### config.mk
export PLATFORM = asap7
export DESIGN_NAME = pc_unit_flat
export DESIGN_NICKNAME = d
export VERILOG_FILES = /design/src/rtl/pc_pkg.sv /design/src/rtl/pc_unit_if.sv /design/src/rtl/ras_stack.sv /design/src/rtl/pc_unit.sv /design/src/flat_wrapper.sv
export SDC_FILE = /design/constraint.sdc
export NUM_CORES = 1
export LEC_CHECK = 0
export BUFFER_PORTS_ARGS = -buffer_cell BUFx2_ASAP7_75t_R
export CORE_UTILIZATION = 37
export CORNER = BC
export CTS_CLUSTER_SIZE = 10
export DETAILED_ROUTE_END_ITERATION = 8
export REMOVE_ABC_BUFFERS = 1
export SYNTH_ARGS = -nofsm -noshare
export SYNTH_HDL_FRONTEND = slang
export SYNTH_SLANG_ARGS = --single-unit
### constraint.sdc
# times in ps, capacitances in fF
create_clock -name clk -period 302 [get_ports clk]
set_input_delay 75.5 -clock clk [delete_from_list [all_inputs] [get_ports clk]]
set_output_delay 75.5 -clock clk [all_outputs]
set_load 1 [all_outputs]
### src/rtl/pc_pkg.sv
// Shared encodings and types for the program-counter unit.
// pc_sel codes 5..7 are reserved and fall back to increment.
package pc_pkg;

    localparam int PC_SEL_W = 3;

    typedef enum logic [PC_SEL_W-1:0] {
        PC_SEL_INC   = 3'd0,
        PC_SEL_BUS   = 3'd1,
        PC_SEL_ADDER = 3'd2,
        PC_SEL_RAS   = 3'd3,
        PC_SEL_VEC   = 3'd4
    } pc_sel_e;

    typedef struct packed {
        logic ovf;
        logic udf;
        logic align;
        logic sel;
    } err_flags_t;

endpackage

### src/rtl/pc_unit_if.sv
// Control/datapath-facing signal bundle of the program-counter unit.
// master = control FSM + datapath side, slave = pc_unit.
interface pc_unit_if
    import pc_pkg::*;
#(
    parameter int WIDTH     = 16,
    parameter int RAS_DEPTH = 4
);
    localparam int CW = $clog2(RAS_DEPTH + 1);

    logic                ld_pc;
    logic [PC_SEL_W-1:0] pc_sel;
    logic [WIDTH-1:0]    bus;
    logic [WIDTH-1:0]    adder;
    logic                push;
    logic                clr_err;
    logic [WIDTH-1:0]    pc;
    logic [WIDTH-1:0]    pc_inc;
    logic [CW-1:0]       ras_count;
    logic                ras_empty;
    logic                ras_full;
    logic                ovf_err;
    logic                udf_err;
    logic                align_err;
    logic                sel_err;

    modport master (
        output ld_pc, pc_sel, bus, adder, push, clr_err,
        input  pc, pc_inc, ras_count, ras_empty, ras_full,
               ovf_err, udf_err, align_err, sel_err
    );

    modport slave (
        input  ld_pc, pc_sel, bus, adder, push, clr_err,
        output pc, pc_inc, ras_count, ras_empty, ras_full,
               ovf_err, udf_err, align_err, sel_err
    );

endinterface

### src/rtl/ras_stack.sv
// Circular return-address stack: push, pop, swap (push+pop), overwrite-oldest
// when full, with single-cycle overflow/underflow strobes.
module ras_stack #(
    parameter int WIDTH     = 16,
    parameter int RAS_DEPTH = 4,
    localparam int CW = $clog2(RAS_DEPTH + 1),
    localparam int PW = $clog2(RAS_DEPTH)
) (
    input  logic             clk,
    input  logic             rst,
    input  logic             push,
    input  logic             pop,
    input  logic [WIDTH-1:0] push_data,
    output logic [WIDTH-1:0] top_data,
    output logic [CW-1:0]    count,
    output logic             full,
    output logic             empty,
    output logic             ovf,
    output logic             udf
);

    logic [PW-1:0]    ptr_reg, ptr_next;
    logic [CW-1:0]    count_reg, count_next;
    logic             wr_en;
    logic [PW-1:0]    wr_idx;
    logic [WIDTH-1:0] entries [RAS_DEPTH];

    assign empty    = (count_reg == '0);
    assign full     = (count_reg == CW'(RAS_DEPTH));
    assign count    = count_reg;
    assign top_data = entries[ptr_reg - PW'(1)];

    // ptr_reg is the next free slot; when full it also addresses the oldest
    // entry, so a plain push naturally overwrites it.
    always_comb begin
        ptr_next   = ptr_reg;
        count_next = count_reg;
        wr_en      = 1'b0;
        wr_idx     = ptr_reg;
        ovf        = 1'b0;
        udf        = 1'b0;
        if (push && pop && !empty) begin
            wr_en  = 1'b1;
            wr_idx = ptr_reg - PW'(1);
        end else if (push) begin
            wr_en      = 1'b1;
            ptr_next   = ptr_reg + PW'(1);
            udf        = pop;
            ovf        = !pop && full;
            count_next = full ? count_reg : count_reg + CW'(1);
        end else if (pop) begin
            if (empty) begin
                udf = 1'b1;
            end else begin
                ptr_next   = ptr_reg - PW'(1);
                count_next = count_reg - CW'(1);
            end
        end
    end

    always_ff @(posedge clk or posedge rst) begin
        if (rst) begin
            ptr_reg   <= '0;
            count_reg <= '0;
        end else begin
            ptr_reg   <= ptr_next;
            count_reg <= count_next;
        end
    end

    for (genvar gi = 0; gi < RAS_DEPTH; gi++) begin : g_entry
        logic [WIDTH-1:0] entry_reg;
        always_ff @(posedge clk) begin
            if (wr_en && wr_idx == PW'(gi)) begin
                entry_reg <= push_data;
            end
        end
        assign entries[gi] = entry_reg;
    end

endmodule

### src/rtl/pc_unit.sv
// Program-counter unit: source mux, alignment enforcement, PC register,
// return-address stack and sticky error flags.
module pc_unit
    import pc_pkg::*;
#(
    parameter int               WIDTH     = 16,
    parameter int               INC_STEP  = 2,
    parameter logic [WIDTH-1:0] RESET_PC  = '0,
    parameter logic [WIDTH-1:0] VEC_ADDR  = WIDTH'(16'h0200),
    parameter int               RAS_DEPTH = 4,
    parameter int               ALIGN     = 1
) (
    input logic        clk,
    input logic        rst,
    pc_unit_if.slave   pif
);

    localparam int CW = $clog2(RAS_DEPTH + 1);

    logic [WIDTH-1:0] pc_reg, pc_next, pc_inc, target, ras_top;
    logic [CW-1:0]    ras_count;
    logic             ras_empty, ras_full, ras_ovf, ras_udf;
    logic             ras_push, ras_pop, sel_ev, align_ev;
    err_flags_t       err_reg, err_next, err_ev;

    assign pc_inc   = pc_reg + WIDTH'(INC_STEP);
    assign ras_push = pif.ld_pc && pif.push;
    assign ras_pop  = pif.ld_pc && (pif.pc_sel == PC_SEL_RAS);

    ras_stack #(
        .WIDTH     (WIDTH),
        .RAS_DEPTH (RAS_DEPTH)
    ) u_ras (
        .clk       (clk),
        .rst       (rst),
        .push      (ras_push),
        .pop       (ras_pop),
        .push_data (pc_inc),
        .top_data  (ras_top),
        .count     (ras_count),
        .full      (ras_full),
        .empty     (ras_empty),
        .ovf       (ras_ovf),
        .udf       (ras_udf)
    );

    always_comb begin
        target = pc_inc;
        sel_ev = 1'b0;
        case (pif.pc_sel)
            PC_SEL_INC:   target = pc_inc;
            PC_SEL_BUS:   target = pif.bus;
            PC_SEL_ADDER: target = pif.adder;
            PC_SEL_RAS:   target = ras_empty ? VEC_ADDR : ras_top;
            PC_SEL_VEC:   target = VEC_ADDR;
            default: begin
                target = pc_inc;
                sel_ev = 1'b1;
            end
        endcase

        // Every source goes through the alignment check, RAS and vector included.
        pc_next  = target;
        align_ev = 1'b0;
        if (ALIGN != 0 && target[0]) begin
            pc_next[0] = 1'b0;
            align_ev   = 1'b1;
        end

        err_ev.ovf   = ras_ovf;
        err_ev.udf   = ras_udf;
        err_ev.align = pif.ld_pc && align_ev;
        err_ev.sel   = pif.ld_pc && sel_ev;
        // A fresh error in the clearing cycle survives the clear.
        err_next = err_flags_t'((pif.clr_err ? '0 : err_reg) | err_ev);
    end

    always_ff @(posedge clk or posedge rst) begin
        if (rst) begin
            pc_reg  <= RESET_PC;
            err_reg <= '0;
        end else begin
            if (pif.ld_pc) begin
                pc_reg <= pc_next;
            end
            err_reg <= err_next;
        end
    end

    assign pif.pc        = pc_reg;
    assign pif.pc_inc    = pc_inc;
    assign pif.ras_count = ras_count;
    assign pif.ras_empty = ras_empty;
    assign pif.ras_full  = ras_full;
    assign pif.ovf_err   = err_reg.ovf;
    assign pif.udf_err   = err_reg.udf;
    assign pif.align_err = err_reg.align;
    assign pif.sel_err   = err_reg.sel;

endmodule

### src/flat_wrapper.sv
// flat-port wrapper written by rule: the top's interface ports become plain ports
module pc_unit_flat import pc_pkg::*;
#(
    parameter int               WIDTH     = 16,
    parameter int               INC_STEP  = 2,
    parameter logic [WIDTH-1:0] RESET_PC  = '0,
    parameter logic [WIDTH-1:0] VEC_ADDR  = WIDTH'(16'h0200),
    parameter int               RAS_DEPTH = 4,
    parameter int               ALIGN     = 1
)
  (clk, rst, pif_ld_pc, pif_pc_sel, pif_bus, pif_adder, pif_push, pif_clr_err, pif_pc, pif_pc_inc, pif_ras_count, pif_ras_empty, pif_ras_full, pif_ovf_err, pif_udf_err, pif_align_err, pif_sel_err);
  pc_unit_if #(.WIDTH(WIDTH), .RAS_DEPTH(RAS_DEPTH)) pif_i ();
  input logic clk;
  input logic rst;
  input wire logic [$bits(pif_i.ld_pc)-1:0] pif_ld_pc;
  input wire logic [$bits(pif_i.pc_sel)-1:0] pif_pc_sel;
  input wire logic [$bits(pif_i.bus)-1:0] pif_bus;
  input wire logic [$bits(pif_i.adder)-1:0] pif_adder;
  input wire logic [$bits(pif_i.push)-1:0] pif_push;
  input wire logic [$bits(pif_i.clr_err)-1:0] pif_clr_err;
  output wire logic [$bits(pif_i.pc)-1:0] pif_pc;
  output wire logic [$bits(pif_i.pc_inc)-1:0] pif_pc_inc;
  output wire logic [$bits(pif_i.ras_count)-1:0] pif_ras_count;
  output wire logic [$bits(pif_i.ras_empty)-1:0] pif_ras_empty;
  output wire logic [$bits(pif_i.ras_full)-1:0] pif_ras_full;
  output wire logic [$bits(pif_i.ovf_err)-1:0] pif_ovf_err;
  output wire logic [$bits(pif_i.udf_err)-1:0] pif_udf_err;
  output wire logic [$bits(pif_i.align_err)-1:0] pif_align_err;
  output wire logic [$bits(pif_i.sel_err)-1:0] pif_sel_err;
  assign pif_i.ld_pc = pif_ld_pc;
  assign pif_i.pc_sel = pif_pc_sel;
  assign pif_i.bus = pif_bus;
  assign pif_i.adder = pif_adder;
  assign pif_i.push = pif_push;
  assign pif_i.clr_err = pif_clr_err;
  assign pif_pc = pif_i.pc;
  assign pif_pc_inc = pif_i.pc_inc;
  assign pif_ras_count = pif_i.ras_count;
  assign pif_ras_empty = pif_i.ras_empty;
  assign pif_ras_full = pif_i.ras_full;
  assign pif_ovf_err = pif_i.ovf_err;
  assign pif_udf_err = pif_i.udf_err;
  assign pif_align_err = pif_i.align_err;
  assign pif_sel_err = pif_i.sel_err;
  pc_unit #(.WIDTH(WIDTH), .INC_STEP(INC_STEP), .RESET_PC(RESET_PC), .VEC_ADDR(VEC_ADDR), .RAS_DEPTH(RAS_DEPTH), .ALIGN(ALIGN)) u_core (.clk(clk), .rst(rst), .pif(pif_i));
endmodule
### asap7_excerpts/config.mk
# Some lines of asap7/config.mk
# The design's config.mk overrides what is set with ?=.
export DONT_USE_CELLS          = *x1p*_ASAP7* *xp*_ASAP7*
export DONT_USE_CELLS          += SDF* ICG*
export IO_PLACER_H             ?= M4
export IO_PLACER_V             ?= M5
export PLACE_DENSITY ?= 0.60
export MIN_ROUTING_LAYER       ?= M2
export MIN_CLK_ROUTING_LAYER   ?= M4
export MAX_ROUTING_LAYER       ?= M7
### asap7_excerpts/tech.lef
# Some lines of asap7/lef/asap7_tech_1x_201209.lef
LAYER M2
  TYPE ROUTING ;
  DIRECTION HORIZONTAL ;
  WIDTH 0.018 ;
  PITCH 0.045 0.036 ;
END M2
LAYER M3
  TYPE ROUTING ;
  DIRECTION VERTICAL ;
  PITCH 0.036 ;
  WIDTH 0.018 ;
END M3
LAYER M4
  TYPE ROUTING ;
  DIRECTION HORIZONTAL ;
  PITCH 0.048 ;
  WIDTH 0.024 ;
END M4
LAYER M5
  TYPE ROUTING ;
  DIRECTION VERTICAL ;
  PITCH 0.048 ;
  WIDTH 0.024 ;
END M5
LAYER M6
  TYPE ROUTING ;
  DIRECTION HORIZONTAL ;
  PITCH 0.064 ;
  WIDTH 0.032 ;
END M6
LAYER M7
  TYPE ROUTING ;
  DIRECTION VERTICAL ;
  PITCH 0.064 ;
  WIDTH 0.032 ;
  TYPE ROUTING ;
  DIRECTION VERTICAL ;
END M7
# Some lines of asap7/lef/asap7sc7p5t_28_R_1x_220121a.lef
SITE asap7sc7p5t
  CLASS CORE ;
  SIZE 0.054 BY 0.270 ;
END asap7sc7p5t
### asap7_excerpts/setRC.tcl
# Some lines of asap7/setRC.tcl
# kohm/um and fF/um, for estimates until the routed wires are extracted.
set_layer_rc -layer M2 -resistance 4.62311E-02 -capacitance 1.84542E-01
set_layer_rc -layer M3 -resistance 3.63251E-02 -capacitance 1.53955E-01
set_layer_rc -layer M4 -resistance 2.03083E-02 -capacitance 1.89434E-01
set_layer_rc -layer M5 -resistance 1.93005E-02 -capacitance 1.71593E-01
set_layer_rc -layer M6 -resistance 1.18619E-02 -capacitance 1.76146E-01
set_layer_rc -layer M7 -resistance 1.25311E-02 -capacitance 1.47030E-01
set_wire_rc -signal -resistance 3.23151E-02 -capacitance 1.73323E-01
set_wire_rc -clock -resistance 5.13971E-02 -capacitance 1.44549E-01
### asap7_excerpts/cells.lib
/* Excerpt of the cell library that the flow read, with its values unchanged. Cells: for some kinds
   of gate, the type with the most instances after synthesis (run 1). Some cells of the worst setup
   path after synthesis (run 1) are included. Some of that path's arcs have their delay table, with
   only the index points near the path's slews and loads. Units and nominal conditions, the same in
   each file, are given once. Everything else is left out. */
/* asap7/lib/NLDM/asap7sc7p5t_AO_RVT_FF_nldm_211120.lib.gz */
library (asap7sc7p5t_AO_RVT_FF_nldm_211120) {
  delay_model : table_lookup;
  capacitive_load_unit (1,ff);
  leakage_power_unit : "1pW";
  time_unit : "1ps";
  voltage_unit : "1V";
  nom_temperature : 0;
  nom_voltage : 0.77;
  operating_conditions (PVT_0P77V_0C) {
    process : 1;
    temperature : 0;
    voltage : 0.77;
  }
  cell (AO21x1_ASAP7_75t_R) {
    area : 0.08748;
    leakage_power () {
      value : 82.0151;
    }
    pin (Y) {
      direction : output;
      function : "(A1 * A2) + (B)";
      max_capacitance : 46.08;
    }
    pin (A1) {
      direction : input;
      capacitance : 0.620008;
    }
    pin (A2) {
      direction : input;
      capacitance : 0.634173;
    }
    pin (B) {
      direction : input;
      capacitance : 0.634463;
    }
  }
}
/* asap7/lib/NLDM/asap7sc7p5t_INVBUF_RVT_FF_nldm_220122.lib.gz */
library (asap7sc7p5t_INVBUF_RVT_FF_nldm_211120) {
  lu_table_template (delay_template_7x7_x1) {
    variable_1 : input_net_transition;
    variable_2 : total_output_net_capacitance;
  }
  cell (BUFx6f_ASAP7_75t_R) {
    area : 0.1458;
    pin (Y) {
      direction : output;
      function : "A";
      max_capacitance : 184.32;
      timing () {
        related_pin : "A";
        timing_sense : positive_unate;
        timing_type : combinational;
        cell_fall (delay_template_7x7_x1) {
          index_1 ("5, 10, 20, 40");
          index_2 ("5.76, 11.52, 23.04");
          values ( \
            "13.293, 16.0337, 20.8956", \
            "14.9841, 17.745, 22.5971", \
            "18.0847, 20.795, 25.6444", \
            "22.59, 25.426, 30.38" \
          );
        }
      }
    }
    pin (A) {
      direction : input;
      capacitance : 1.33316;
    }
  }
  cell (INVx1_ASAP7_75t_R) {
    area : 0.04374;
    leakage_power () {
      value : 32.6162;
    }
    pin (Y) {
      direction : output;
      function : "!A";
      max_capacitance : 46.08;
    }
    pin (A) {
      direction : input;
      capacitance : 0.683716;
    }
  }
  cell (INVx3_ASAP7_75t_R) {
    area : 0.0729;
    pin (Y) {
      direction : output;
      function : "!A";
      max_capacitance : 92.16;
      timing () {
        related_pin : "A";
        timing_sense : negative_unate;
        timing_type : combinational;
        cell_rise (delay_template_7x7_x1) {
          index_1 ("20, 40");
          index_2 ("1.44, 2.88");
          values ( \
            "7.22276, 9.47072", \
            "9.57215, 12.661" \
          );
        }
      }
    }
    pin (A) {
      direction : input;
      capacitance : 1.95945;
    }
  }
}
/* asap7/lib/NLDM/asap7sc7p5t_OA_RVT_FF_nldm_211120.lib.gz */
library (asap7sc7p5t_OA_RVT_FF_nldm_211120) {
  cell (OA21x2_ASAP7_75t_R) {
    area : 0.10206;
    leakage_power () {
      value : 118.393;
    }
    pin (Y) {
      direction : output;
      function : "(A1 * B) + (A2 * B)";
      max_capacitance : 92.16;
    }
    pin (A1) {
      direction : input;
      capacitance : 0.618357;
    }
    pin (A2) {
      direction : input;
      capacitance : 0.64849;
    }
    pin (B) {
      direction : input;
      capacitance : 0.636321;
    }
  }
}
/* asap7/lib/NLDM/asap7sc7p5t_SIMPLE_RVT_FF_nldm_211120.lib.gz */
library (asap7sc7p5t_SIMPLE_RVT_FF_nldm_250407) {
  lu_table_template (delay_template_7x7) {
    variable_1 : input_net_transition;
    variable_2 : total_output_net_capacitance;
  }
  cell (AND3x1_ASAP7_75t_R) {
    area : 0.08748;
    cell_leakage_power : 64.4823;
    leakage_power () {
      value : 64.4823;
    }
    pin (Y) {
      direction : output;
      function : "(A * B * C)";
      max_capacitance : 46.08;
    }
    pin (A) {
      direction : input;
      capacitance : 0.653322;
    }
    pin (B) {
      direction : input;
      capacitance : 0.612447;
    }
    pin (C) {
      direction : input;
      capacitance : 0.645417;
    }
  }
  cell (OR5x1_ASAP7_75t_R) {
    area : 0.11664;
    pin (Y) {
      direction : output;
      function : "(A) + (B) + (C) + (D) + (E)";
      max_capacitance : 46.08;
      timing () {
        related_pin : "A";
        timing_sense : positive_unate;
        timing_type : combinational;
        cell_fall (delay_template_7x7) {
          index_1 ("10, 20, 40");
          index_2 ("0.72, 1.44");
          values ( \
            "25.8202, 29.002", \
            "28.3299, 31.511", \
            "33.325, 36.5633" \
          );
        }
      }
    }
    pin (A) {
      direction : input;
      capacitance : 0.56734;
    }
    pin (B) {
      direction : input;
      capacitance : 0.522478;
    }
    pin (C) {
      direction : input;
      capacitance : 0.520474;
    }
    pin (D) {
      direction : input;
      capacitance : 0.52088;
    }
    pin (E) {
      direction : input;
      capacitance : 0.561649;
    }
  }
}
/* asap7/lib/NLDM/asap7sc7p5t_SEQ_RVT_FF_nldm_220123.lib */
library (asap7sc7p5t_SEQ_RVT_FF_nldm_220123) {
  lu_table_template (delay_template_7x7) {
    variable_1 : input_net_transition;
    variable_2 : total_output_net_capacitance;
  }
  cell (DFFASRHQNx1_ASAP7_75t_R) {
    area : 0.37908;
    pin (QN) {
      direction : output;
      function : "IQN";
      max_capacitance : 46.08;
      timing () {
        related_pin : "CLK";
        timing_sense : non_unate;
        timing_type : rising_edge;
        cell_fall (delay_template_7x7) {
          index_1 ("5, 10, 20");
          index_2 ("0.72, 1.44, 2.88, 5.76");
          values ( \
            "36.5224, 40.4407, 46.7566, 56.3899", \
            "38.0546, 41.9779, 48.2945, 57.9249", \
            "40.8568, 44.7739, 51.0991, 60.73" \
          );
        }
      }
    }
    pin (CLK) {
      direction : input;
      capacitance : 0.503152;
    }
    pin (D) {
      direction : input;
      capacitance : 0.623429;
    }
    pin (RESETN) {
      direction : input;
      capacitance : 0.802909;
    }
    pin (SETN) {
      direction : input;
      capacitance : 1.16446;
    }
    ff (IQN,IQNN) {
      clear : "!SETN";
      clocked_on : "CLK";
      next_state : "!D";
      preset : "!RESETN";
    }
  }
  cell (DFFHQNx1_ASAP7_75t_R) {
    area : 0.2916;
    leakage_power () {
      value : 150.698;
    }
    pin (QN) {
      direction : output;
      function : "IQN";
      max_capacitance : 46.08;
    }
    pin (CLK) {
      direction : input;
      capacitance : 0.52201;
    }
    pin (D) {
      direction : input;
      capacitance : 0.62135;
    }
    ff (IQN,IQNN) {
      clocked_on : "CLK";
      next_state : "!D";
    }
  }
}
# [Use of the excerpt's cells after synthesis (run 1)]
[synth_cells_by_type] cell="INVx1" n=70 area_um2=3.062
[synth_cells_by_type] cell="DFFHQNx1" n=60 area_um2=17.496
[synth_cells_by_type] cell="AND3x1" n=46 area_um2=4.024
[synth_cells_by_type] cell="OA21x2" n=39 area_um2=3.980
[synth_cells_by_type] cell="AO21x1" n=38 area_um2=3.324
[synth_cells_by_type] cell="DFFASRHQNx1" n=24 area_um2=9.098
[synth_cells_by_type] cell="BUFx6f" n=5 area_um2=0.729
[synth_cells_by_type] cell="OR5x1" n=2 area_um2=0.233
[synth_cells_by_type] cell="INVx3" n=2 area_um2=0.146
[synth_cells_by_type] cell="types not in the excerpt (34)" n=262 area_um2=28.358
[synth_cells_by_type] cell="all cells" n=548 area_um2=70.451

# [Cell delays on the worst setup path before layout (run 1)]
# No wires, ideal clock.
[synth_path_start] kind="register -> output" launch_clock_arrival_ps=0.0
[synth_arcs] cell="DFFASRHQNx1" pins="CLK to QN" edge_in_out="rise to fall" in_slew_ps=0.0 load_fF=2.09 arc_delay_ps=41.8 t_out_ps=41.8
[synth_arcs] cell="BUFx4f" pins="A to Y" edge_in_out="fall to fall" in_slew_ps=22.6 load_fF=6.74 arc_delay_ps=21.0 t_out_ps=62.7
[synth_arcs] cell="OR5x1" pins="A to Y" edge_in_out="fall to fall" in_slew_ps=12.1 load_fF=1.33 arc_delay_ps=29.0 t_out_ps=91.8
[synth_arcs] cell="BUFx6f" pins="A to Y" edge_in_out="fall to fall" in_slew_ps=14.9 load_fF=7.92 arc_delay_ps=17.5 t_out_ps=109.3
[synth_arcs] cell="OR3x1" pins="A to Y" edge_in_out="fall to fall" in_slew_ps=10.3 load_fF=2.27 arc_delay_ps=24.3 t_out_ps=133.6
[synth_arcs] cell="OR2x2" pins="B to Y" edge_in_out="fall to fall" in_slew_ps=16.1 load_fF=1.70 arc_delay_ps=20.0 t_out_ps=153.6
[synth_arcs] cell="XNOR2x1" pins="B to Y" edge_in_out="fall to fall" in_slew_ps=9.0 load_fF=4.41 arc_delay_ps=22.2 t_out_ps=175.8
[synth_arcs] cell="INVx3" pins="A to Y" edge_in_out="fall to rise" in_slew_ps=25.9 load_fF=2.85 arc_delay_ps=10.4 t_out_ps=186.2
[synth_path_end] arrival_ps=186.2 required_ps=226.5 path_slack_ps=40.3

==> run summary, run 1 <==
DETAILED ROUTING
----------------------------------------------------------------------------------
Routed wire length per instance                                            2.44 um
Average vias per placed instance                                              7.40
TritonRoute pass-1 iters                                                         4
Via total after detailed routing                                              5660
Residual antenna-violating net count after detailed routing                      0
Number of remaining DRC errors                                                   0
Detailed Route Iter0 Violations                                                126
Wirelength, routed                                                         1.87 mm

SYNTHESIS
----------------------------------------------------------------------------------
Cell count after synthesis                                                     548
Synthesized area per cell                                                0.129 um2
Post-synthesis sequential element count                                         84
Count of synthesis-stage warnings from yosys                                     1
Netlist area before placement                                             70.5 um2
Main synth FF type                                                    DFFHQNx1_ASAP7_75t_R
Count of different cell masters after synthesis                                 43
Sequential element share of the synthesized area                             37.7%
Post-synth ARST share                                                        28.6%

STA
----------------------------------------------------------------------------------
Max-slew headroom at the worst pin                                           48.0%
Final Hold Vio Count                                                             0
RSZ-0062 raised after global routing                                           yes
Number of pins exceeding their max-slew limit in the final report                0
Final-layout worst hold slack                                              34.8 ps
Share of the cycle needed by the critical path after routing                  101%
Least-Margin Pin Slew                                                       166 ps
Total negative slack for setup checks                                     -6.59 ps
Worst Skew                                                                 3.12 ps
Final critical path time including I/O delays and setup                     305 ps
Fin worst setup slack                                                     -2.89 ps
Top achievable clock speed                                                3280 MHz
Setup-failing EPs final                                                          3

LAYOUT
----------------------------------------------------------------------------------
Max FFs per register                                                            60
Antenna diode count                                                              0
Final Non-Filler Cells                                                         765
Count of fill cells added during filler insertion                              990
Area growth from synthesis to final layout                                   17.4%
Net count, final                                                               700
Share of post-route cells with drive strength above 1                        38.2%
Final Core Density                                                           44.5%

HOLD PATH
----------------------------------------------------------------------------------
Hold Path Origin                                                      u_core.u_ras.g_entry[2].entry_reg[9]
Worst Hold Depth                                                                 1
WHS Endpoint                                                          u_core.u_ras.g_entry[2].entry_reg[9]
Class of the worst hold path                                            reg -> reg

CLOCK TREE
----------------------------------------------------------------------------------
Hold-fix buffers at CTS                                                          0
Clock latency of the later-clocked register in the worst-skew pair           49 ps
H-tree levels                                                                    3
Clock tree from TritonCTS                                                    built
Clock root buffer                                                     BUFx4_ASAP7_75t_R
Clock slew seen by the registers of the worst setup and hold paths           21 ps
Clock Sinks                                                                     84
CTS Buf Count                                                                    9
Maximum clock path buffer count                                                  2

POWER AND IR DROP
----------------------------------------------------------------------------------
Leak Pwr                                                                   46.5 nW
PwrDens                                                               27800 mW/mm2
VDD IR max                                                                 7.84 mV

RUN STATUS
----------------------------------------------------------------------------------
Status                                                                complete, but fails checks
Violations in the final reports                                       setup timing

SETUP PATH
----------------------------------------------------------------------------------
Count of buffer and inverter cells on the critical path                          3
Reg-to-Reg Start                                                      u_core.u_ras.count[0]
Data arrival at the endpoint of the critical path                           229 ps
Crit Reg-Reg Endpoint                                                 u_core.u_ras.ptr_reg[0]
Capturing element type of the critical path                           primary output
Family of cells with the greatest summed delay on the critical path   simple AND/OR/NAND/NOR gates
Instance count on the critical path                                              6
Count of cells along the worst register-to-register path                         6
Setup Crit Path Kind                                                    reg -> out
Slack of the worst reg-to-reg path                                           51 ps
Slowest Stage Delay on Critical Path                                         46 ps
Launching element type of the critical path                               register
Worst EP required                                                           227 ps
Cells along the critical path                                         OR5x2 -> BUFx6f -> OR3x2 -> XNOR2x2 -> INVx2 -> BUFx3
CP max stage cell                                                     DFFASRHQNx1_ASAP7_75t_R
Critical-path maximum fanout                                                     6

DIE
----------------------------------------------------------------------------------
Top-Level Pins                                                                  81
Initial standard-cell utilization of the core                                37.9%
Core Region                                                                186 um2
Die H                                                                      15.8 um
Placement row count                                                             50
Die Footprint                                                              250 um2
Die Wd                                                                     15.8 um

GLOBAL ROUTE
----------------------------------------------------------------------------------
Overall fraction of global-route tracks in use                               9.18%
Via count of the first global-routing pass                                    5277
Pin count of the biggest net entering global routing                            33
Wire length of the first global-routing pass                               2.80 mm
Remaining Overflow, GRT                                                          0

FLOW RUN
----------------------------------------------------------------------------------
Number of max-cap violations                                                     0

PLACED DESIGN
----------------------------------------------------------------------------------
Number of cells in the design after placement                                  731
Half-perimeter wire length after placement                                 1.27 mm
Placer's final routability congestion estimate                               0.580
Port Buf Inserts                                                                78
Pre-CTS setup slack                                                        26.1 ps

==> synth_stat cells (2+ instances only) <==
| library cell | instances | share of area [%] |
|---|---|---|
| XNOR2x2_ASAP7_75t_R | 15 | 3.4 |
| AND2x2_ASAP7_75t_R | 8 | 0.99 |
| DFFHQNx1_ASAP7_75t_R | 60 | 25 |
| AND4x1_ASAP7_75t_R | 6 | 0.87 |
| OR3x1_ASAP7_75t_R | 21 | 2.6 |
| AOI22x1_ASAP7_75t_R | 2 | 0.41 |
| AOI21x1_ASAP7_75t_R | 31 | 5.1 |
| AO32x1_ASAP7_75t_R | 4 | 0.66 |
| AO22x2_ASAP7_75t_R | 2 | 0.41 |
| AOI211x1_ASAP7_75t_R | 3 | 0.75 |
| INVx1_ASAP7_75t_R | 70 | 4.3 |
| AO221x1_ASAP7_75t_R | 16 | 3.3 |
| OR4x1_ASAP7_75t_R | 8 | 1.2 |
| XNOR2x1_ASAP7_75t_R | 3 | 0.75 |
| OA211x2_ASAP7_75t_R | 26 | 4.3 |
| BUFx4f_ASAP7_75t_R | 3 | 0.50 |
| BUFx3_ASAP7_75t_R | 9 | 1.1 |
| AO21x1_ASAP7_75t_R | 38 | 4.7 |
| BUFx6f_ASAP7_75t_R | 5 | 1.0 |
| OAI21x1_ASAP7_75t_R | 13 | 2.2 |
| INVx3_ASAP7_75t_R | 2 | 0.21 |
| OR2x2_ASAP7_75t_R | 5 | 0.62 |
| AO22x1_ASAP7_75t_R | 2 | 0.37 |
| NOR2x1_ASAP7_75t_R | 9 | 1.1 |
| OA21x2_ASAP7_75t_R | 39 | 5.6 |
| DFFASRHQNx1_ASAP7_75t_R | 24 | 13 |
| BUFx2_ASAP7_75t_R | 26 | 2.7 |
| NAND2x2_ASAP7_75t_R | 2 | 0.41 |
| AND3x1_ASAP7_75t_R | 46 | 5.7 |
| OR5x1_ASAP7_75t_R | 2 | 0.33 |
| NAND2x1_ASAP7_75t_R | 32 | 4.0 |
| AO21x2_ASAP7_75t_R | 3 | 0.43 |
| INVx2_ASAP7_75t_R | 3 | 0.25 |
==> what timing repair did <==
action                     CTS  global route
setup endpoints to repair   10             9
resized for setup            8             8
setup buffers               15             3
pin swaps                    5             4
==> worst max path at each step <==
stage                                        from                               endpoint  slack (ps)
after global placement           u_core.pif.pc[4]                         pif_pc_inc[15]          29
after CTS                        u_core.pif.pc[1]                          pif_pc_inc[8]          -6
final                            u_core.pif.pc[1]                          pif_pc_inc[9]          -3
after detailed placement         u_core.pif.pc[4]                         pif_pc_inc[15]          26
after global routing             u_core.pif.pc[1]                          pif_pc_inc[9]         -10
after floorplan           u_core.u_ras.ptr_reg[0]  u_core.u_ras.g_entry[0].entry_reg[10]         -56
==> report_power, final <==
group          switching [mW]  internal [mW]
combinational           0.556          0.545
clock                   0.159          0.178
sequential              0.133          0.728
==> layout make-up <==
cell class | count | area (um2) | area share (%)
multi-input combinational | 343 | 36.6 | 44.2
sequential | 84 | 26.6 | 32.1
timing repair buffer | 120 | 9.70 | 11.7
inverter | 76 | 3.54 | 4.28
tap | 100 | 2.92 | 3.52
clock buffer | 13 | 1.98 | 2.40
tie | 26 | 1.14 | 1.37
clock inverter | 3 | 0.262 | 0.317
==> metal layers <==
layer / GRT usage (%) / routed length (um) / up-vias
M1: - / - / 2086
M2: 20.3 / 685 / 3117
M3: 18.7 / 930 / 386
M4: 2.35 / 180 / 71
M5: 3.37 / 72 / 0
M6: 0 / 0 / 0
M7: 0 / 0 / -
==> kinds of logic after synthesis <==
family | count (synthesis) | share of synthesized area, %
compound gates | 182 | 29.0
xor+xnor | 18 | 4.16
flops | 84 | 37.7
buf+inv | 119 | 10.3
other cells | 2 | 0.124
simple gates | 143 | 18.7
==> worst register-to-register path, stage by stage (launching register included) <==
cell                     delay (ps)
DFFASRHQNx1_ASAP7_75t_R          68
NAND3x2_ASAP7_75t_R              27
AND4x1_ASAP7_75t_R               47
BUFx3_ASAP7_75t_R                34
AND2x2_ASAP7_75t_R               25
OA21x2_ASAP7_75t_R               16
XNOR2x2_ASAP7_75t_R              21
==> cell usage in the layout (no fill, tap or decap), types with 8 or more instances in the layout <==
master                   count
AO221x1_ASAP7_75t_R         16
XNOR2x2_ASAP7_75t_R         15
AO21x1_ASAP7_75t_R          38
AND2x2_ASAP7_75t_R           8
AND3x1_ASAP7_75t_R          46
OR3x1_ASAP7_75t_R           21
BUFx3_ASAP7_75t_R           45
BUFx2_ASAP7_75t_R           72
NOR2x1_ASAP7_75t_R           9
DFFASRHQNx1_ASAP7_75t_R     24
OA21x2_ASAP7_75t_R          39
OR4x1_ASAP7_75t_R            8
DFFHQNx1_ASAP7_75t_R        60
BUFx4_ASAP7_75t_R            9
INVx2_ASAP7_75t_R            8
AOI21x1_ASAP7_75t_R         31
NAND2x1_ASAP7_75t_R         31
OAI21x1_ASAP7_75t_R         13
OA211x2_ASAP7_75t_R         26
INVx1_ASAP7_75t_R           65
TIEHIx1_ASAP7_75t_R         24
==> through the flow <==
stage	power (mW)	cell area (um2)
6_report	2.30	82.7
4_1_cts	2.29	82.3
2_1_floorplan	1.72	67.7
5_1_grt	2.37	82.7
3_3_place_gp	1.93	78.5
3_5_place_dp	1.94	78.5
Power figures use the tool's default switching activity.
==> run 2: changes to the inputs <==
==> constraint.sdc (replaced) <==
# times in ps, capacitances in fF
create_clock -name clk -period 302 [get_ports clk]
set_input_delay 15.1 -clock clk [delete_from_list [all_inputs] [get_ports clk]]
set_output_delay 15.1 -clock clk [all_outputs]
set_load 1 [all_outputs]
==> run summary, run 2 (same netlist as run 1, synthesis figures left out) <==
RUN STATUS
----------------------------------------------------------------------------------
Status                                                                finished, final reports clean   was complete, but fails checks

STA
----------------------------------------------------------------------------------
Top achievable clock speed                                                3530 MHz   was 3280 MHz
Final critical path time including I/O delays and setup                     283 ps   was 305 ps
RSZ-0062 raised after global routing                                            no   was yes
Number of pins exceeding their max-slew limit in the final report                0   unchanged
Share of the cycle needed by the critical path after routing                 93.7%   was 101%
Final Hold Vio Count                                                             0   unchanged
Worst Skew                                                                 3.72 ps   was 3.12 ps
Total negative slack for setup checks                                         0 ps   was -6.59 ps
Max-slew headroom at the worst pin                                           45.5%   was 48.0%
Final-layout worst hold slack                                              2.96 ps   was 34.8 ps
Setup-failing EPs final                                                          0   was 3
Least-Margin Pin Slew                                                       174 ps   was 166 ps

PLACED DESIGN
----------------------------------------------------------------------------------
Port Buf Inserts                                                                78   unchanged
Half-perimeter wire length after placement                                 1.23 mm   was 1.27 mm
Placer's final routability congestion estimate                               0.541   was 0.580

DETAILED ROUTING
----------------------------------------------------------------------------------
Residual antenna-violating net count after detailed routing                      0   unchanged
Average vias per placed instance                                              7.41   was 7.40
Number of remaining DRC errors                                                   0   unchanged
Detailed Route Iter0 Violations                                                149   was 126
Via total after detailed routing                                              5581   was 5660
Wirelength, routed                                                         1.79 mm   was 1.87 mm
TritonRoute pass-1 iters                                                         4   unchanged
Routed wire length per instance                                            2.37 um   was 2.44 um

FLOW RUN
----------------------------------------------------------------------------------
Number of max-cap violations                                                     0   unchanged

LAYOUT
----------------------------------------------------------------------------------
Net count, final                                                               688   was 700
Share of post-route cells with drive strength above 1                        36.1%   was 38.2%
Commonest cells after routing, fill and taps aside                    BUFx2_ASAP7_75t_R, INVx1_ASAP7_75t_R, DFFHQNx1_ASAP7_75t_R   unchanged
Max FFs per register                                                            60   unchanged
Most common cell after layout, fill and taps aside                    BUFx2_ASAP7_75t_R   unchanged
Area growth from synthesis to final layout                                   15.0%   was 17.4%
Antenna diode count                                                              0   unchanged

CLOCK TREE
----------------------------------------------------------------------------------
Clock root buffer                                                     BUFx4_ASAP7_75t_R   unchanged
CTS Buf Count                                                                    9   unchanged
Clock slew seen by the registers of the worst setup and hold paths           20 ps   was 21 ps
H-tree levels                                                                    3   unchanged
Clock tree from TritonCTS                                                    built   unchanged
Clock latency of the later-clocked register in the worst-skew pair           49 ps   about the same
Clock Sinks                                                                     84   unchanged
Maximum clock path buffer count                                                  2   unchanged

SETUP PATH
----------------------------------------------------------------------------------
CP max stage cell                                                     OR5x2_ASAP7_75t_R   was DFFASRHQNx1_ASAP7_75t_R
Worst EP required                                                           287 ps   was 227 ps
Slowest Stage Delay on Critical Path                                         57 ps   was 46 ps
Count of buffer and inverter cells on the critical path                          2   was 3
Launching element type of the critical path                               register   unchanged
Family of cells with the greatest summed delay on the critical path   simple AND/OR/NAND/NOR gates   unchanged
Cells along the critical path                                         OR5x2 -> OR3x1 -> OR2x2 -> XNOR2x1 -> INVx3 -> BUFx2   was OR5x2 -> BUFx6f -> OR3x2 -> XNOR2x2 -> INVx2 -> BUFx3
Capturing element type of the critical path                           primary output   unchanged
Critical-path maximum fanout                                                    10   was 6
Data arrival at the endpoint of the critical path                           268 ps   was 229 ps
Slack of the worst reg-to-reg path                                           45 ps   was 51 ps
Setup Crit Path Kind                                                    reg -> out   unchanged

DIE
----------------------------------------------------------------------------------
Die Footprint                                                              250 um2   unchanged
Core Region                                                                186 um2   unchanged
Die Wd                                                                     15.8 um   unchanged
Top-Level Pins                                                                  81   unchanged
Placement row count                                                             50   unchanged
Initial standard-cell utilization of the core                                37.9%   unchanged
Die H                                                                      15.8 um   unchanged

GLOBAL ROUTE
----------------------------------------------------------------------------------
Overall fraction of global-route tracks in use                               8.73%   was 9.18%
Remaining Overflow, GRT                                                          0   unchanged
Via count of the first global-routing pass                                    5047   was 5277
Pin count of the biggest net entering global routing                            34   was 33
Wire length of the first global-routing pass                               2.68 mm   was 2.80 mm

POWER AND IR DROP
----------------------------------------------------------------------------------
VDD IR max                                                                 5.25 mV   was 7.84 mV
Leak Pwr                                                                   44.3 nW   was 46.5 nW
PwrDens                                                               27700 mW/mm2   was 27800 mW/mm2

HOLD PATH
----------------------------------------------------------------------------------
Class of the worst hold path                                             in -> reg   was reg -> reg

## run 2: cell types whose count changed in the layout (fill, tap and decap cells not counted)
cell,previous run,this run
BUFx2_ASAP7_75t_R,72,96
BUFx3_ASAP7_75t_R,45,15
BUFx6f_ASAP7_75t_R,4,0
INVx1_ASAP7_75t_R,65,70
INVx2_ASAP7_75t_R,8,3
INVx3_ASAP7_75t_R,4,2
INVx5_ASAP7_75t_R,0,1
INVx6_ASAP7_75t_R,1,0
NAND2x1_ASAP7_75t_R,31,32
NAND2x2_ASAP7_75t_R,3,2
## run 2: repair_timing
item | CTS | global route
gates resized for setup | 0 | 1
setup buffers | 0 | 4
endpoints found under the hold margin | 8 | 0
setup endpoints to repair | 0 | 1
hold buffers | 15 | 0
## run 2: worst paths after layout
path | startpoint | to | depth (start not counted)
max | u_core.pif.pc[3] | pif_pc_inc[15] | 6
max in group asynchronous | rst | u_core.pif.pc[14] | 2
min in group asynchronous | rst | u_core.pif.pc[11] | 2
max reg2reg | u_core.u_ras.count[0] | u_core.u_ras.g_entry[3].entry_reg[13] | 6
min reg2reg | u_core.u_ras.g_entry[2].entry_reg[9] | u_core.u_ras.g_entry[2].entry_reg[9] | 1
min | pif_bus[0] | u_core.pif.align_err | 4
## run 2: metal layers
| metal | wire length (um) | up-vias | global-route usage [%] |
|---|---|---|---|
| M1 | - | 2062 | - |
| M2 | 698 | 3139 | 20.0 |
| M3 | 881 | 313 | 17.7 |
| M4 | 144 | 67 | 1.88 |
| M5 | 65 | 0 | 2.91 |
| M6 | 0 | 0 | 0 |
| M7 | 0 | - | 0 |
## run 2: worst register-to-register path: cells and delay by family, from the launching register on
kind / cells / stage delay [ps]
AOI/OAI and AO/OA: 2 / 67
buffers and inverters: 1 / 9
and+or+nand+nor: 3 / 107
DFF: 1 / 67
## run 2: through the flow
stage                     power (mW)  worst slack, ps  utilization, %  cell area (um2)  std cells
after floorplan                 1.72            -55.9               -             67.7        529
after global placement          1.90             48.2            41.6             77.3        718
after global routing            2.31             7.33            43.6             81.0        753
after detailed placement        1.91             45.5            41.6             77.3        718
final                           2.24             19.1            43.6             81.0        753
after CTS                       2.24             2.24            43.4             80.6        749
## run 2: cell type report
cell class              instances  area (um2)
clock buffers                  15        2.13
inverters                      76        3.47
fillers                       947         105
clock inverters                 1       0.102
repair buffers                108        8.09
tie cells                      26        1.14
flip-flops and latches         84        26.6
well taps                     100        2.92
multi-input cells             343        36.6
## run 2: report_power, final
part / internal (mW) / switching [mW]
sequential: 0.728 / 0.152
combinational: 0.508 / 0.519
clock: 0.182 / 0.153
==> run 3: changes to the inputs <==
Settings changed: CELL_PAD_IN_SITES_DETAIL_PLACEMENT from default to 1, CELL_PAD_IN_SITES_GLOBAL_PLACEMENT from default to 2, PLACE_DENSITY_LB_ADDON from default to 0.1.
==> run summary, run 3 (same netlist as run 1, synthesis figures left out) <==
RUN STATUS
---------------------------------------------------------------------------------
Status                                                               finished, final reports clean   unchanged

DIE
---------------------------------------------------------------------------------
Core Region                                                               186 um2   unchanged
Die H                                                                     15.8 um   unchanged
Top-Level Pins                                                                 81   unchanged
Placement row count                                                            50   unchanged
Die Wd                                                                    15.8 um   unchanged
Initial standard-cell utilization of the core                               37.9%   unchanged
Die Footprint                                                             250 um2   unchanged

SETUP PATH
---------------------------------------------------------------------------------
Setup Crit Path Kind                                                   reg -> out   unchanged
Reg-to-Reg Start                                                     u_core.u_ras.count[0]   unchanged
Critical Path Start                                                  u_core.pif.pc[3]   unchanged
Crit Reg-Reg Endpoint                                                u_core.u_ras.g_entry[0].entry_reg[10]   was u_core.u_ras.g_entry[3].entry_reg[13]
Capture point of the critical path                                   pif_pc_inc[15]   unchanged
Critical-path maximum fanout                                                   10   unchanged
Count of cells along the worst register-to-register path                        6   unchanged
Capturing element type of the critical path                          primary output   unchanged
Data arrival at the endpoint of the critical path                          269 ps   was 268 ps
Slack of the worst reg-to-reg path                                          54 ps   was 45 ps
Launching element type of the critical path                              register   unchanged
Worst EP required                                                          287 ps   about the same

LAYOUT
---------------------------------------------------------------------------------
FF/Latch Area                                                            26.6 um2   unchanged
Commonest cells after routing, fill and taps aside                   BUFx2_ASAP7_75t_R, INVx1_ASAP7_75t_R, DFFHQNx1_ASAP7_75t_R   unchanged
Antenna diode count                                                             0   unchanged
Count of fill cells added during filler insertion                            1231   was 947
Most common cell after layout, fill and taps aside                   BUFx2_ASAP7_75t_R   unchanged
Total area of multi-input combinational cells                            36.6 um2   unchanged
Area growth from synthesis to final layout                                  15.4%   was 15.0%
Max FFs per register                                                           60   unchanged
Share of post-route cells with drive strength above 1                       36.6%   was 36.1%
Net count, final                                                              693   was 688

CLOCK TREE
---------------------------------------------------------------------------------
Clock tree from TritonCTS                                                   built   unchanged
Clock root buffer                                                    BUFx4_ASAP7_75t_R   unchanged
Clock slew seen by the registers of the worst setup and hold paths          20 ps   about the same
Maximum clock path buffer count                                                 2   unchanged
CTS Buf Count                                                                   9   unchanged
Clock Sinks                                                                    84   unchanged
Clock latency of the later-clocked register in the worst-skew pair          49 ps   about the same
H-tree levels                                                                   3   unchanged

STA
---------------------------------------------------------------------------------
Final critical path time including I/O delays and setup                    284 ps   was 283 ps
RSZ-0062 raised after global routing                                           no   unchanged
Setup-failing EPs final                                                         0   unchanged
Total negative slack for setup checks                                        0 ps   unchanged
Share of the cycle needed by the critical path after routing                94.0%   was 93.7%
Top achievable clock speed                                               3520 MHz   was 3530 MHz
Max-slew headroom at the worst pin                                          45.7%   was 45.5%
Worst Skew                                                                3.61 ps   was 3.72 ps
Least-Margin Pin Slew                                                      174 ps   about the same
Final Hold Vio Count                                                            0   unchanged
Number of pins exceeding their max-slew limit in the final report               0   unchanged

POWER AND IR DROP
---------------------------------------------------------------------------------
Leak Pwr                                                                  44.6 nW   was 44.3 nW
PwrDens                                                              27700 mW/mm2   about the same
VDD IR max                                                                5.44 mV   was 5.25 mV
Total Power Consumption                                                   2.25 mW   was 2.24 mW

HOLD PATH
---------------------------------------------------------------------------------
Class of the worst hold path                                            in -> reg   unchanged

DETAILED ROUTING
---------------------------------------------------------------------------------
Average vias per placed instance                                             7.39   was 7.41
Routed M3 length                                                           961 um   was 881 um
TritonRoute pass-1 iters                                                        4   unchanged
DR WL M4                                                                   139 um   was 144 um
Detailed Route Iter0 Violations                                               164   was 149
Routed wire length per instance                                           2.61 um   was 2.37 um
Residual antenna-violating net count after detailed routing                     0   unchanged
Wl on M2                                                                   825 um   was 698 um
Number of remaining DRC errors                                                  0   unchanged
Via total after detailed routing                                             5604   was 5581
Wirelength, routed                                                        1.98 mm   was 1.79 mm

GLOBAL ROUTE
---------------------------------------------------------------------------------
Wire length of the first global-routing pass                              2.98 mm   was 2.68 mm
Via count of the first global-routing pass                                   5359   was 5047
Pin count of the biggest net entering global routing                           55   was 34
Overall fraction of global-route tracks in use                              9.84%   was 8.73%
Remaining Overflow, GRT                                                         0   unchanged

FLOW RUN
---------------------------------------------------------------------------------
Number of max-cap violations                                                    0   unchanged

PLACED DESIGN
---------------------------------------------------------------------------------
Half-perimeter wire length after placement                                1.36 mm   was 1.23 mm
Port Buf Inserts                                                               78   unchanged
Placer's final routability congestion estimate                              0.561   was 0.541

==> run 3: worst max-delay path, cell delays in order (launching register included) <==
cell,delay (ps)
DFFASRHQNx1_ASAP7_75t_R,56
OR5x2_ASAP7_75t_R,56
OR3x1_ASAP7_75t_R,33
OR2x2_ASAP7_75t_R,21
XNOR2x1_ASAP7_75t_R,23
INVx3_ASAP7_75t_R,11
BUFx2_ASAP7_75t_R,15
==> run 3: where the power goes <==
| group | internal [mW] | total, mW | switching (mW) |
|---|---|---|---|
| sequential | 0.728 | 0.878 | 0.150 |
| clock | 0.164 | 0.317 | 0.153 |
| combinational | 0.520 | 1.05 | 0.535 |
==> run 3: how the worst min path moves through the flow <==
stage / start / endpoint / slack, ps / depth (start not counted)
global route: pif_adder[4] / u_core.pif.pc[4] / 2 / 4
global placement: u_core.u_ras.g_entry[2].entry_reg[9] / u_core.u_ras.g_entry[2].entry_reg[9] / 35 / 1
detailed placement: u_core.u_ras.g_entry[2].entry_reg[9] / u_core.u_ras.g_entry[2].entry_reg[9] / 36 / 1
finish: pif_adder[14] / u_core.pif.pc[14] / 4 / 4
CTS: pif_adder[12] / u_core.pif.pc[12] / 3 / 4
floorplan: pif_ld_pc / u_core.pif.pc[2] / 9 / 1
==> run 3: final cells by class <==
cell class / count / share of cell area (%)
inverter: 76 / 4.27
multi-input combinational: 343 / 45.0
timing repair buffer: 113 / 10.5
sequential: 84 / 32.7
tap: 100 / 3.59
clock buffer: 14 / 2.35
tie: 26 / 1.40
clock inverter: 2 / 0.179
==> run 3: layer usage <==
layer | up-vias | GRT usage [%] | share of wire, %
M1 | 2074 | - | -
M6 | 0 | 0 | 0
M4 | 56 | 2.62 | 7.0
M3 | 293 | 19.9 | 49
M7 | - | 0 | 0
M5 | 0 | 2.00 | 2.5
M2 | 3181 | 23.3 | 42
==> run 3: metrics by stage <==
stage / worst slack, ps / std cells / hold WS (ps) / cell area (um2) / utilization (%)
after floorplan: -55.9 / 529 / 9.46 / 67.7 / -
after global placement: 58.0 / 721 / 35.1 / 77.6 / 41.8
after detailed placement: 55.1 / 721 / 35.7 / 77.6 / 41.8
after CTS: 0.392 / 755 / 3.28 / 81.0 / 43.6
after global routing: 8.67 / 758 / 1.55 / 81.3 / 43.7
final: 18.1 / 758 / 4.33 / 81.3 / 43.7
==> run 3: timing repair <==
action,4_1_cts,5_1_grt
resized for setup,0,1
endpoints found under the hold margin,10,0
hold buffers,18,0
setup buffers,0,3
setup endpoints to repair,0,1
